<file path="src/rtl/semaforo_pkg.sv">
// Shared definitions for the two-head traffic-light controller and its monitor:
// lamp encodings, monitor fault codes and default phase durations.
package semaforo_pkg;

  localparam logic [2:0] GREEN  = 3'b001;
  localparam logic [2:0] YELLOW = 3'b010;
  localparam logic [2:0] RED    = 3'b100;

  typedef enum logic [2:0] {
    F_NONE   = 3'd0,
    F_ONEHOT = 3'd1,
    F_SUCC   = 3'd2,
    F_EARLY  = 3'd3,
    F_OVER   = 3'd4,
    F_BLAMP  = 3'd5
  } fault_code_t;

  // Terminal counts; each phase lasts count+1 cycles.
  localparam int VERDE_DEF    = 8;
  localparam int AMARELO_DEF  = 3;
  localparam int VERMELHO_DEF = 6;

  function automatic logic lamp_is_onehot(input logic [2:0] lamp);
    logic ok;
    case (lamp)
      GREEN, YELLOW, RED: ok = 1'b1;
      default:            ok = 1'b0;
    endcase
    return ok;
  endfunction

  function automatic logic [2:0] lamp_successor(input logic [2:0] lamp);
    logic [2:0] nxt;
    case (lamp)
      GREEN:   nxt = YELLOW;
      YELLOW:  nxt = RED;
      RED:     nxt = GREEN;
      default: nxt = GREEN;
    endcase
    return nxt;
  endfunction

endpackage

</file>
<file path="src/rtl/semaforo_phase_decode.sv">
// Combinational decode of the main-head sample against the last accepted phase:
// one-hot legality, legal-successor test and the run limit of the current phase.
module semaforo_phase_decode
  import semaforo_pkg::*;
#(
  parameter int VERDE    = VERDE_DEF,
  parameter int AMARELO  = AMARELO_DEF,
  parameter int VERMELHO = VERMELHO_DEF
) (
  input  logic [2:0] last_a,
  input  logic [2:0] a_lamp,
  output logic       is_onehot,
  output logic       is_successor,
  output logic [4:0] limit
);

  localparam logic [4:0] LIM_G = 5'(VERDE) + 5'd1;
  localparam logic [4:0] LIM_Y = 5'(AMARELO) + 5'd1;
  localparam logic [4:0] LIM_R = 5'(VERMELHO) + 5'd1;

  // Classify the sample and select the dwell limit of the phase being timed.
  always_comb begin
    is_onehot    = lamp_is_onehot(a_lamp);
    is_successor = (a_lamp == lamp_successor(last_a));
    case (last_a)
      GREEN:   limit = LIM_G;
      YELLOW:  limit = LIM_Y;
      RED:     limit = LIM_R;
      default: limit = LIM_G;
    endcase
  end

endmodule

</file>
<file path="src/rtl/semaforo_monitor.sv">
// Passive checker of the controller lamp outputs: sticky first-fault code,
// saturating violation count and a count of completed red-to-green rounds.
module semaforo_monitor
  import semaforo_pkg::*;
#(
  parameter int VERDE    = VERDE_DEF,
  parameter int AMARELO  = AMARELO_DEF,
  parameter int VERMELHO = VERMELHO_DEF
) (
  input  logic        clk,
  input  logic        rst,
  input  logic [2:0]  a_lamp,
  input  logic [2:0]  b_lamp,
  input  logic        clr_fault,
  output logic        fault,
  output logic [2:0]  fault_code,
  output logic [7:0]  fault_cnt,
  output logic [15:0] rounds
);

  logic [2:0]  last_a;
  logic [4:0]  run;

  logic        is_onehot;
  logic        is_successor;
  logic [4:0]  limit;

  logic        changed;
  logic        any_fault;
  fault_code_t win_code;

  logic [2:0]  last_a_nxt;
  logic [4:0]  run_nxt;
  logic        fault_nxt;
  logic [2:0]  fault_code_nxt;
  logic [7:0]  fault_cnt_nxt;
  logic [15:0] rounds_nxt;

  semaforo_phase_decode #(
    .VERDE    (VERDE),
    .AMARELO  (AMARELO),
    .VERMELHO (VERMELHO)
  ) u_decode (
    .last_a       (last_a),
    .a_lamp       (a_lamp),
    .is_onehot    (is_onehot),
    .is_successor (is_successor),
    .limit        (limit)
  );

  // Evaluate all checks; the lowest-numbered firing check is reported.
  always_comb begin
    changed  = (a_lamp != last_a);
    win_code = F_NONE;
    if (!is_onehot) begin
      win_code = F_ONEHOT;
    end else if (changed && !is_successor) begin
      win_code = F_SUCC;
    end else if (changed && (run != limit)) begin
      win_code = F_EARLY;
    end else if (!changed && (run == limit)) begin
      win_code = F_OVER;
    end else if ((b_lamp != GREEN) && (b_lamp != a_lamp)) begin
      win_code = F_BLAMP;
    end else begin
      win_code = F_NONE;
    end
    any_fault = (win_code != F_NONE);
  end

  // Next-state computation for phase tracking, fault latch and counters.
  always_comb begin
    last_a_nxt     = last_a;
    run_nxt        = run;
    fault_nxt      = fault;
    fault_code_nxt = fault_code;
    fault_cnt_nxt  = fault_cnt;
    rounds_nxt     = rounds;

    if (any_fault) begin
      fault_cnt_nxt = (fault_cnt == 8'hFF) ? fault_cnt : fault_cnt + 8'd1;
      // A fresh fault overrides a simultaneous clear, replacing any held code.
      if (!fault || clr_fault) begin
        fault_nxt      = 1'b1;
        fault_code_nxt = win_code;
      end else begin
        fault_nxt      = fault;
        fault_code_nxt = fault_code;
      end
      // Resync onto the observed phase when it is at least a valid lamp code.
      if (is_onehot) begin
        last_a_nxt = a_lamp;
        run_nxt    = 5'd1;
      end else begin
        last_a_nxt = last_a;
        run_nxt    = run;
      end
    end else begin
      if (clr_fault) begin
        fault_nxt      = 1'b0;
        fault_code_nxt = 3'd0;
      end else begin
        fault_nxt      = fault;
        fault_code_nxt = fault_code;
      end
      if (changed) begin
        last_a_nxt = a_lamp;
        run_nxt    = 5'd1;
        if ((last_a == RED) && (a_lamp == GREEN)) begin
          rounds_nxt = rounds + 16'd1;
        end else begin
          rounds_nxt = rounds;
        end
      end else begin
        last_a_nxt = last_a;
        run_nxt    = run + 5'd1;
      end
    end
  end

  // State and output registers; reset returns to the controller's power-on phase.
  always_ff @(posedge clk or posedge rst) begin
    if (rst) begin
      last_a     <= GREEN;
      run        <= 5'd0;
      fault      <= 1'b0;
      fault_code <= 3'd0;
      fault_cnt  <= 8'd0;
      rounds     <= 16'd0;
    end else begin
      last_a     <= last_a_nxt;
      run        <= run_nxt;
      fault      <= fault_nxt;
      fault_code <= fault_code_nxt;
      fault_cnt  <= fault_cnt_nxt;
      rounds     <= rounds_nxt;
    end
  end

endmodule

</file>
<file path="config.mk">
export PLATFORM = ihp-sg13g2
export DESIGN_NAME = semaforo_monitor
export DESIGN_NICKNAME = d
export VERILOG_FILES = /design/src/rtl/semaforo_pkg.sv /design/src/rtl/semaforo_phase_decode.sv /design/src/rtl/semaforo_monitor.sv
export SDC_FILE = /design/constraint.sdc
export NUM_CORES = 1
export LEC_CHECK = 0
export ABC_AREA = 0
export ABC_CLOCK_PERIOD_IN_PS = 1660
export BUFFER_PORTS_ARGS = -buffer_cell sg13g2_buf_4
export CAP_MARGIN = 20
export CORE_MARGIN = 22
export CORE_UTILIZATION = 51
export DETAILED_ROUTE_END_ITERATION = 10
export PLACE_DENSITY_LB_ADDON = 0.12
export REMOVE_ABC_BUFFERS = 1
export SLEW_MARGIN = 15
export SYNTH_ARGS = -nofsm -noshare
export SYNTH_HDL_FRONTEND = slang
export SYNTH_SLANG_ARGS = --single-unit
</file>
<file path="constraint.sdc">
create_clock -name clk -period 1.66 [get_ports clk]
set_clock_uncertainty 0.2 [all_clocks]
set_input_delay 0.332 -clock clk [delete_from_list [all_inputs] [get_ports clk]]
set_output_delay 0.332 -clock clk [all_outputs]
set_load 0.02 [all_outputs]
</file>
==> results of run 1 <==
routing by layer:
metal	vias up	wire, um	track usage [%]
Metal1	1000	-	-
Metal2	785	3770	14.1
Metal3	26	2920	9.25
Metal4	0	152	0
Metal5	-	0	0
registers in the layout (all words and copies together), names as in the netlist:
name / flops
fault_code: 3
run: 5
fault: 1
fault_cnt: 8
rounds: 16
last_a: 3
metrics by stage:
stage | hold slack [ns] | util (%) | TNS, ns
final | 0.0768 | 68.0 | -0.770
after global routing | 0.0838 | 68.0 | -3.93
after CTS | 0.0890 | 67.1 | -0.225
after detailed placement | 0.0755 | 64.0 | -2.73
after global placement | 0.0731 | 64.0 | -1.27
after floorplan | 0.109 | - | -2.71
synthesized netlist by cell type (all sizes together):
| master | count | area share, % |
|---|---|---|
| a21o | 9 | 3.0 |
| a21oi | 7 | 1.8 |
| a221oi | 2 | 0.77 |
| a22oi | 2 | 0.57 |
| and2 | 7 | 1.7 |
| and3 | 4 | 1.3 |
| and4 | 6 | 2.3 |
| buf | 9 | 4.2 |
| dfrbpq | 36 | 46 |
| inv | 11 | 1.6 |
| mux2 | 6 | 2.9 |
| nand2 | 18 | 3.4 |
| nand2b | 8 | 1.9 |
| nand3 | 15 | 3.6 |
| nand3b | 2 | 0.67 |
| nand4 | 7 | 2.0 |
| nor2 | 10 | 1.9 |
| nor2b | 8 | 2.0 |
| nor3 | 7 | 1.9 |
| nor4 | 1 | 0.29 |
| o21ai | 14 | 3.3 |
| or2 | 3 | 0.72 |
| or3 | 4 | 1.3 |
| xnor2 | 18 | 6.9 |
| xor2 | 9 | 3.4 |
where the power goes:
group          switching (mW)  internal, mW
combinational           0.232         0.256
clock                   0.197         0.206
sequential             0.0773          1.33
total                   0.506          1.79
kinds of logic after synthesis:
logic type      synth area share [%]
mux                             2.87
flops                           46.5
xor+xnor                        10.3
compound gates                  9.52
buf+inv                         5.74
simple gates                    25.1
worst paths after layout:
| kind | slack [ns] | depth (start not counted) | end |
|---|---|---|---|
| min in group asynchronous | 0.25 | 2 | fault_cnt[6]$_DFFE_PP0P_ |
| worst max-delay path | -0.08 | 10 | fault_cnt[5]$_DFFE_PP0P_ |
| worst min-delay path | 0.08 | 1 | rounds[15]$_DFFE_PP0P_ |
| max in group asynchronous | 0.70 | 4 | rounds[0]$_DFFE_PP0P_ |
| worst max register to register | -0.08 | 10 | fault_cnt[5]$_DFFE_PP0P_ |
| worst min register to register | 0.08 | 1 | rounds[15]$_DFFE_PP0P_ |
layout make-up:
class	count	share of cell area (%)
inverters	11	1.23
flip-flops and latches	36	36.4
clock buffers	9	2.69
multi-input cells	167	38.4
repair buffers	98	20.8
clock inverters	4	0.448
placed cells by master (no fill, tap or decap):
cell type,count
or3_1,4
a221oi_1,2
nor4_2,1
nand2_2,4
mux2_1,6
nor2b_1,6
xnor2_1,18
a21oi_1,6
a21o_1,9
o21ai_1,14
dfrbpq_1,34
nand2b_1,8
and4_1,6
nor2_2,2
nand3_1,15
a21oi_2,1
and2_1,6
buf_1,47
buf_4,47
nand3b_1,2
nor3_2,3
buf_2,13
dfrbpq_2,2
and3_1,4
xor2_1,9
nand4_1,7
and2_2,1
inv_1,15
nor3_1,4
nor2_1,8
or2_1,3
nor2b_2,2
nand2_1,14
a22oi_1,2
timing repair:
action | CTS | global route
endpoints found under the setup margin | 32 | 32
gates cloned | 0 | 0
gates resized for setup | 8 | 10
setup buffers | 4 | 4
pin swaps | 9 | 9
==> key figures, run 1 <==
Critical path
  – CP Data Required Time: 1.57 ns
  – Critical-path top delay cell: dfrbpq_2
  – Critical R2R Launch: last_a[0]$_DFFE_PP1P_
  – Worst Path Buf+Inv: 3
  – Crit path cell chain: nand3b_1, or3_1, a221oi_1, buf_2, xor2_1, nand3_1, buf_2, buf_1, nand3_1, mux2_1
  – Worst setup SP type: flop
  – Worst Path Max Fanout: 5
  – CP arrival: 1.65 ns
  – Critical Path Sink Type: flop
  – Type of the worst setup path: reg2reg
  – Cell family with most CP delay: simple AND/OR/NAND/NOR gates
  – Setup crit start: last_a[0]$_DFFE_PP1P_
  – Worst stage delay on the critical path: 0.21 ns

Clocking
  – CTS tree: built
  – Clk Latency, worst-skew pair: 0.22 ns
  – Cts hold-fix bufs: 0
  – Num Clock Sinks: 36
  – Num CTS Buffers: 9
  – Root buffer cell: buf_4
  – Clock transition at path regs: 0.04 ns
  – CTS max path bufs: 2
  – H-tree depth: 3

Worst hold path
  – Worst Hold Launch: rounds[15]$_DFFE_PP0P_
  – Worst min path class: reg2reg

STA
  – Final min period: 1.74 ns
  – RSZ-0062 raised after global routing: true
  – Max-fanout violation count: 0
  – Setup ws final: -0.0804 ns
  – Fin. Hold Viols: 0
  – Tcrit/Tclk final: 105%
  – Final slew viol count: 0
  – Setup Viol. Count Final: 23
  – Slew margin rel.: 90.3%
  – Worst-Margin Slew: 0.244 ns
  – Maximum clock rate: 575 MHz

Yosys
  – Post-Syn Instances: 223
  – Mean Syn Cell Area: 17.0 um^2
  – Seq cells post-synth: 36
  – Distinct cells, synth: 31
  – Yosys warnings: 1
  – Mapped cell area: 3790 um^2
  – Seq/Total Area, Yosys: 46.5%

Route
  – Via total after detailed routing: 1811
  – Wire length per cell: 21.1 um
  – First-pass iteration count of the detailed router: 4
  – Final ANT Viol Nets: 0
  – Vias/cell: 5.57
  – Final WL: 6850 um
  – DRT iter0 DRCs: 62
  – DRC: 0

Global routing
  – First-pass GRT wire length: 11200 um
  – Vias in the first global route: 1903
  – Total congestion overflow: 0
  – Tot GR Track Use: 5.70%
  – Largest net degree at the start of global routing: 9
  – Initial antenna violation count: 0

Place
  – Placer Congestion: 0.507
  – Placed Area: 4570 um^2
  – Pre-CTS setup slack: -0.171 ns
  – I/O Buffers: 36
  – Post-detail-place hpwl: 5360 um
  – Placed cells: 304

Floorplan
  – Tapcell Cnt: 0
  – I/O Pins: 37
  – Die Width: 130 um
  – Num rows: 22
  – DIE HEIGHT: 130 um
  – DIE AREA: 17000 um^2
  – Core Box Area: 7150 um^2
  – Initial core utilization: 53.1%

Cells and area
  – Fillers: 349
  – Post-Layout Cell Count: 325
  – Area grow syn2layout: 28.0%
  – Seq. cell area: 1770 um^2
  – Area of the multi-input gates: 1870 um^2
  – Ant diodes: 0
  – Fin area: 4860 um^2
  – Nets: 332
  – Proportion of layout cells with a drive suffix above 1: 23.4%

Outcome
  – Failing checks: negative setup slack
  – Status: finished with violations

Power
  – Static Leakage: 175 nW
  – Peak VDD IR: 6.71 mV
  – PD cells: 474 nW/um^2
  – Pwr Total: 2.30 mW

Job
  – Max-cap violation count: 0
Power figures use the tool's default switching activity.
==> run 2, diff against run 1 <==
Settings changed: ABC_AREA 0 to 1, CORE_UTILIZATION 51 to 50.
==> key figures, run 2 <==
STA
  – Final min period: 1.64 ns
  – Slew margin rel.: 90.7%
  – RSZ-0062 raised after global routing: true
  – Fin. Hold Viols: 0
  – Final slew viol count: 0
  – Max-fanout violation count: 0
  – Worst-Margin Slew: 0.232 ns
  – Aggregate negative setup slack: 0 ns
  – Setup Viol. Count Final: 0
  – Tcrit/Tclk final: 98.6%
  – Maximum clock rate: 611 MHz
  – Setup ws final: 0.0235 ns

Route
  – Final WL: 6330 um
  – First-pass iteration count of the detailed router: 4
  – DRC: 0
  – Via total after detailed routing: 1656
  – DRT iter0 DRCs: 39
  – Wire length per cell: 20.0 um
  – Final ANT Viol Nets: 0
  – Vias/cell: 5.22

Yosys
  – Ys flop type: dfrbpq_1
  – Yosys warnings: 1
  – Post-Syn Instances: 223
  – Seq cells post-synth: 36
  – Seq/Total Area, Yosys: 51.2%
  – Synth area leader: dfrbpq_1
  – Mean Syn Cell Area: 15.4 um^2
  – Synth cell count leaders: nand2_1, dfrbpq_1, inv_1
  – Post-synth top area share: 51.2%
  – Synth top area cells: dfrbpq_1, nand2_1, xnor2_1, nor2_1, inv_1
  – Most frequent cell after synthesis: nand2_1
  – Distinct cells, synth: 24
  – Mapped cell area: 3440 um^2

Clocking
  – Num CTS Buffers: 9
  – Cts hold-fix bufs: 0
  – H-tree depth: 3
  – CTS max path bufs: 2
  – CTS tree: built
  – Num Clock Sinks: 36
  – Clk Latency, worst-skew pair: 0.22 ns
  – Root buffer cell: buf_4
  – Clock transition at path regs: 0.04 ns

Cells and area
  – Proportion of layout cells with a drive suffix above 1: 27.4%
  – Post-Layout Cell Count: 317
  – Area grow syn2layout: 33.5%
  – Ant diodes: 0
  – Utilization after layout: 70.1%
  – Top reg by flops: rounds
  – Fin area: 4590 um^2
  – Top Registers: rounds x16, fault_cnt x8, run x5
  – Most frequent cells in the layout: buf_4, buf_1, nand2_1, dfrbpq_1, inv_1
  – Max FFs per register: 16
  – Nets: 324
  – Most common cell after layout, fill and taps aside: buf_4

Place
  – Placed Area: 4230 um^2
  – Pre-CTS setup slack: -0.103 ns
  – Post-detail-place hpwl: 4800 um
  – Placer Congestion: 0.501
  – Placed cells: 294
  – I/O Buffers: 36

Floorplan
  – I/O Pins: 37
  – DIE AREA: 16100 um^2
  – Num rows: 21
  – DIE HEIGHT: 127 um
  – Tapcell Cnt: 0
  – Die Width: 127 um
  – Initial core utilization: 52.5%
  – Core Box Area: 6550 um^2

Worst hold path
  – Worst min path class: in2reg

Power
  – Peak VDD IR: 4.55 mV
  – PD cells: 501 nW/um^2
  – Static Leakage: 152 nW

Critical path
  – Critical-path top delay cell: dfrbpq_2
  – Worst stage delay on the critical path: 0.22 ns
  – Worst Path Max Fanout: 8
  – CP arrival: 1.54 ns
  – CP most frequent cell: nand3_1
  – CP Data Required Time: 1.56 ns
  – Crit path cell chain: nand2_1, nor2_2, nand2_2, nand2_1, nand3_1, nand2_2, nand3_1, nor3_2, buf_8, nand3_1, xnor2_1
  – Type of the worst setup path: reg2reg
  – Worst setup SP type: flop
  – Critical Path Sink Type: flop

Global routing
  – Tot GR Track Use: 5.35%
  – Total congestion overflow: 0
  – Largest net degree at the start of global routing: 9
  – First-pass GRT wire length: 9530 um
  – Initial antenna violation count: 0
  – Vias in the first global route: 1658

Job
  – Max-cap violation count: 0

Outcome
  – Status: finished clean
-- run 2: cell families (layout without fill, tap and decap cells) --
kind of cell / Yosys count / count (layout) / share of synthesized area [%]
xor+xnor: 27 / 27 / 11.4
buf+inv: 31 / 125 / 5.48
compound gates: 21 / 21 / 5.96
simple gates: 108 / 108 / 25.9
flops: 36 / 36 / 51.2
-- run 2: repair_timing --
action,CTS,global route
setup buffers,3,7
pin swaps,0,6
setup endpoints to repair,16,35
gates resized for setup,3,27
gates cloned,0,0
-- run 2: stage by stage --
stage	hold slack, ns	power, mW
6_report	0.0651	2.30
5_1_grt	0.0488	2.41
4_1_cts	0.0591	2.29
3_5_place_dp	0.0873	1.88
3_3_place_gp	0.0793	1.87
2_1_floorplan	0.112	1.66
-- run 2: critical path: cells and delay by family, from the launching register on --
family,cells,cell delay (ns)
xor+xnor,1,0.12
flops,1,0.22
buf+inv,1,0.12
simple gates,9,0.86
-- run 2: final cells by class --
type	instances	area (um^2)
clock inverter	4	21.8
multi-input combinational	156	1580
fill	328	1960
inverter	30	171
timing repair buffer	82	918
clock buffer	9	131
sequential	36	1770
-- run 2: metal layers --
layer	global-route usage [%]	vias to the layer above	routed length [um]
Metal1	-	917	-
Metal2	12.6	723	3350
Metal3	9.16	16	2920
Metal4	0	0	68
Metal5	0	-	0
-- run 2: path summary, 6_finish.rpt --
path,from,end,slack [ns],cells past startpoint
worst max-delay path,last_a[0]$_DFFE_PP1P_,rounds[14]$_DFFE_PP0P_,0.02,11
worst min-delay path,clr_fault,fault$_DFFE_PP0P_,0.07,2
worst max register to register,last_a[0]$_DFFE_PP1P_,rounds[14]$_DFFE_PP0P_,0.02,11
worst min register to register,rounds[15]$_DFFE_PP0P_,rounds[15]$_DFFE_PP0P_,0.09,1
max in group asynchronous,rst,rounds[14]$_DFFE_PP0P_,0.71,3
min in group asynchronous,rst,rounds[3]$_DFFE_PP0P_,0.25,2
-- run 2: power by group --
group | switching [mW] | internal, mW
sequential | 0.0800 | 1.33
clock | 0.199 | 0.206
combinational | 0.239 | 0.248
total | 0.518 | 1.79
==> run 3, diff against run 2 <==
Settings changed: CORE_UTILIZATION 50 to 42.
==> key figures, run 3 (same netlist as run 2, synthesis figures left out) <==
Cells and area
  – Area grow syn2layout: 34.4%
  – Most common cell after layout, fill and taps aside: buf_1
  – Fin area: 4620 um^2
  – Top reg by flops: rounds
  – Most frequent cells in the layout: buf_1, buf_4, nand2_1, inv_1, dfrbpq_1
  – Top Registers: rounds x16, fault_cnt x8, run x5
  – Max FFs per register: 16
  – Proportion of layout cells with a drive suffix above 1: 27.3%
  – Ant diodes: 0
  – Nets: 329

Route
  – DRC: 0
  – Final ANT Viol Nets: 0
  – First-pass iteration count of the detailed router: 4
  – Final WL: 6020 um
  – Vias/cell: 5.15
  – Via total after detailed routing: 1658
  – Wire length per cell: 18.7 um
  – DRT iter0 DRCs: 61

Critical path
  – CP most frequent cell: buf_1
  – Worst stage delay on the critical path: 0.22 ns
  – Critical-path top delay cell: dfrbpq_2
  – Type of the worst setup path: reg2reg
  – Worst Path Max Fanout: 8
  – Critical Path Sink Type: flop
  – Crit path cell chain: buf_2, nand2_1, nand4_1, buf_1, buf_1, nor2_2, nor2b_2, inv_2, nor3_2, buf_8, nand3_1, xnor2_1
  – CP Data Required Time: 1.56 ns
  – Worst setup SP type: flop
  – CP arrival: 1.50 ns

Place
  – Post-detail-place hpwl: 4800 um
  – Placed Area: 4290 um^2
  – Placer Congestion: 0.514
  – I/O Buffers: 36
  – Pre-CTS setup slack: -0.0963 ns

Global routing
  – Vias in the first global route: 1691
  – First-pass GRT wire length: 9810 um
  – GR peak layer: Metal2
  – Largest net degree at the start of global routing: 9
  – Tot GR Track Use: 4.84%
  – Metal3 Use GR: 7.93%
  – Metal2 Use GR: 11.9%
  – Total congestion overflow: 0
  – Metal4 Track Usage GR: 0%
  – Initial antenna violation count: 0

Floorplan
  – Tapcell Cnt: 0
  – Core Box Area: 7850 um^2
  – DIE HEIGHT: 135 um
  – Die Width: 135 um
  – I/O Pins: 37
  – Num rows: 23
  – DIE AREA: 18100 um^2
  – Initial core utilization: 43.9%

Clocking
  – CTS tree: built
  – Cts hold-fix bufs: 0
  – Root buffer cell: buf_4
  – Num Clock Sinks: 36
  – Clock transition at path regs: 0.04 ns
  – Num CTS Buffers: 9
  – Clk Latency, worst-skew pair: 0.22 ns
  – CTS max path bufs: 2
  – H-tree depth: 3

Job
  – Max-cap violation count: 0

STA
  – Max-fanout violation count: 0
  – Maximum clock rate: 627 MHz
  – Slew margin rel.: 91.2%
  – Final hold slack: 0.0654 ns
  – RSZ-0062 raised after global routing: true
  – Worst-Margin Slew: 0.221 ns
  – Tcrit/Tclk final: 96.1%
  – Setup ws final: 0.0641 ns
  – Final min period: 1.60 ns
  – Final slew viol count: 0
  – Setup Viol. Count Final: 0
  – Fin. Hold Viols: 0

Power
  – Peak VDD IR: 4.89 mV
  – Static Leakage: 227 nW
  – PD cells: 497 nW/um^2

Worst hold path
  – Worst min path class: in2reg

Outcome
  – Status: finished clean
## run 3: cell types whose count changed in the layout (fill, tap and decap cells not counted)
cell and delta:
inv_1 -1, buf_2 -1, nor3_2 -2, a21oi_1 -1, nor2b_2 +1, nor2_1 +1
a21oi_2 +1, nor2_2 -1, nor2b_1 -1, dfrbpq_1 -2, dfrbpq_2 +2, nor3_1 +2
buf_1 +6, inv_2 +1
## run 3: path summary, 6_finish.rpt
check	from	endpoint	slack, ns	depth (start not counted)
min	clr_fault	fault$_DFFE_PP0P_	0.07	2
max	last_a[0]$_DFFE_PP1P_	rounds[14]$_DFFE_PP0P_	0.06	12
min in group asynchronous	rst	fault$_DFFE_PP0P_	0.24	2
max reg2reg	last_a[0]$_DFFE_PP1P_	rounds[14]$_DFFE_PP0P_	0.06	12
min reg2reg	fault_cnt[4]$_DFFE_PP0P_	fault_cnt[4]$_DFFE_PP0P_	0.09	1
max in group asynchronous	rst	run[1]$_DFFE_PP0P_	0.72	3
## run 3: layer usage
metal	vias up	wire [um]
Metal1	927	-
Metal2	712	3210
Metal3	19	2750
Metal4	0	59
Metal5	-	0
## run 3: stage by stage
stage | util, % | total power, mW | cells | setup TNS, ns
finish | 59.0 | 2.30 | 322 | 0
global route | 59.0 | 2.41 | 322 | -0.791
CTS | 56.6 | 2.30 | 314 | 0
detailed placement | 54.6 | 1.89 | 301 | -1.57
global placement | 54.6 | 1.88 | 301 | -0.971
floorplan | - | 1.66 | 222 | -0.0225
## run 3: critical path, delay by kind of cell, from the launching register on
family | cells | cell delay (ns)
DFF | 1 | 0.22
and+or+nand+nor | 6 | 0.46
buffers and inverters | 5 | 0.49
xor gates and xnor gates | 1 | 0.11
## run 3: power by group
| part | switching, mW | internal (mW) |
|---|---|---|
| registers | 0.0768 | 1.33 |
| logic | 0.234 | 0.249 |
| clock network | 0.198 | 0.206 |
## run 3: layout make-up
class,count,area (um^2)
fillers,443,3220
clock inverters,4,21.8
clock buffers,9,131
inverters,30,172
flip-flops and latches,36,1770
repair buffers,87,953
multi-input cells,156,1570
## run 3: what timing repair did
action,in CTS,in global routing
setup buffers,0,8
gates cloned,0,0
gates resized for setup,2,30
pin swaps,0,10
setup endpoints to repair,2,36
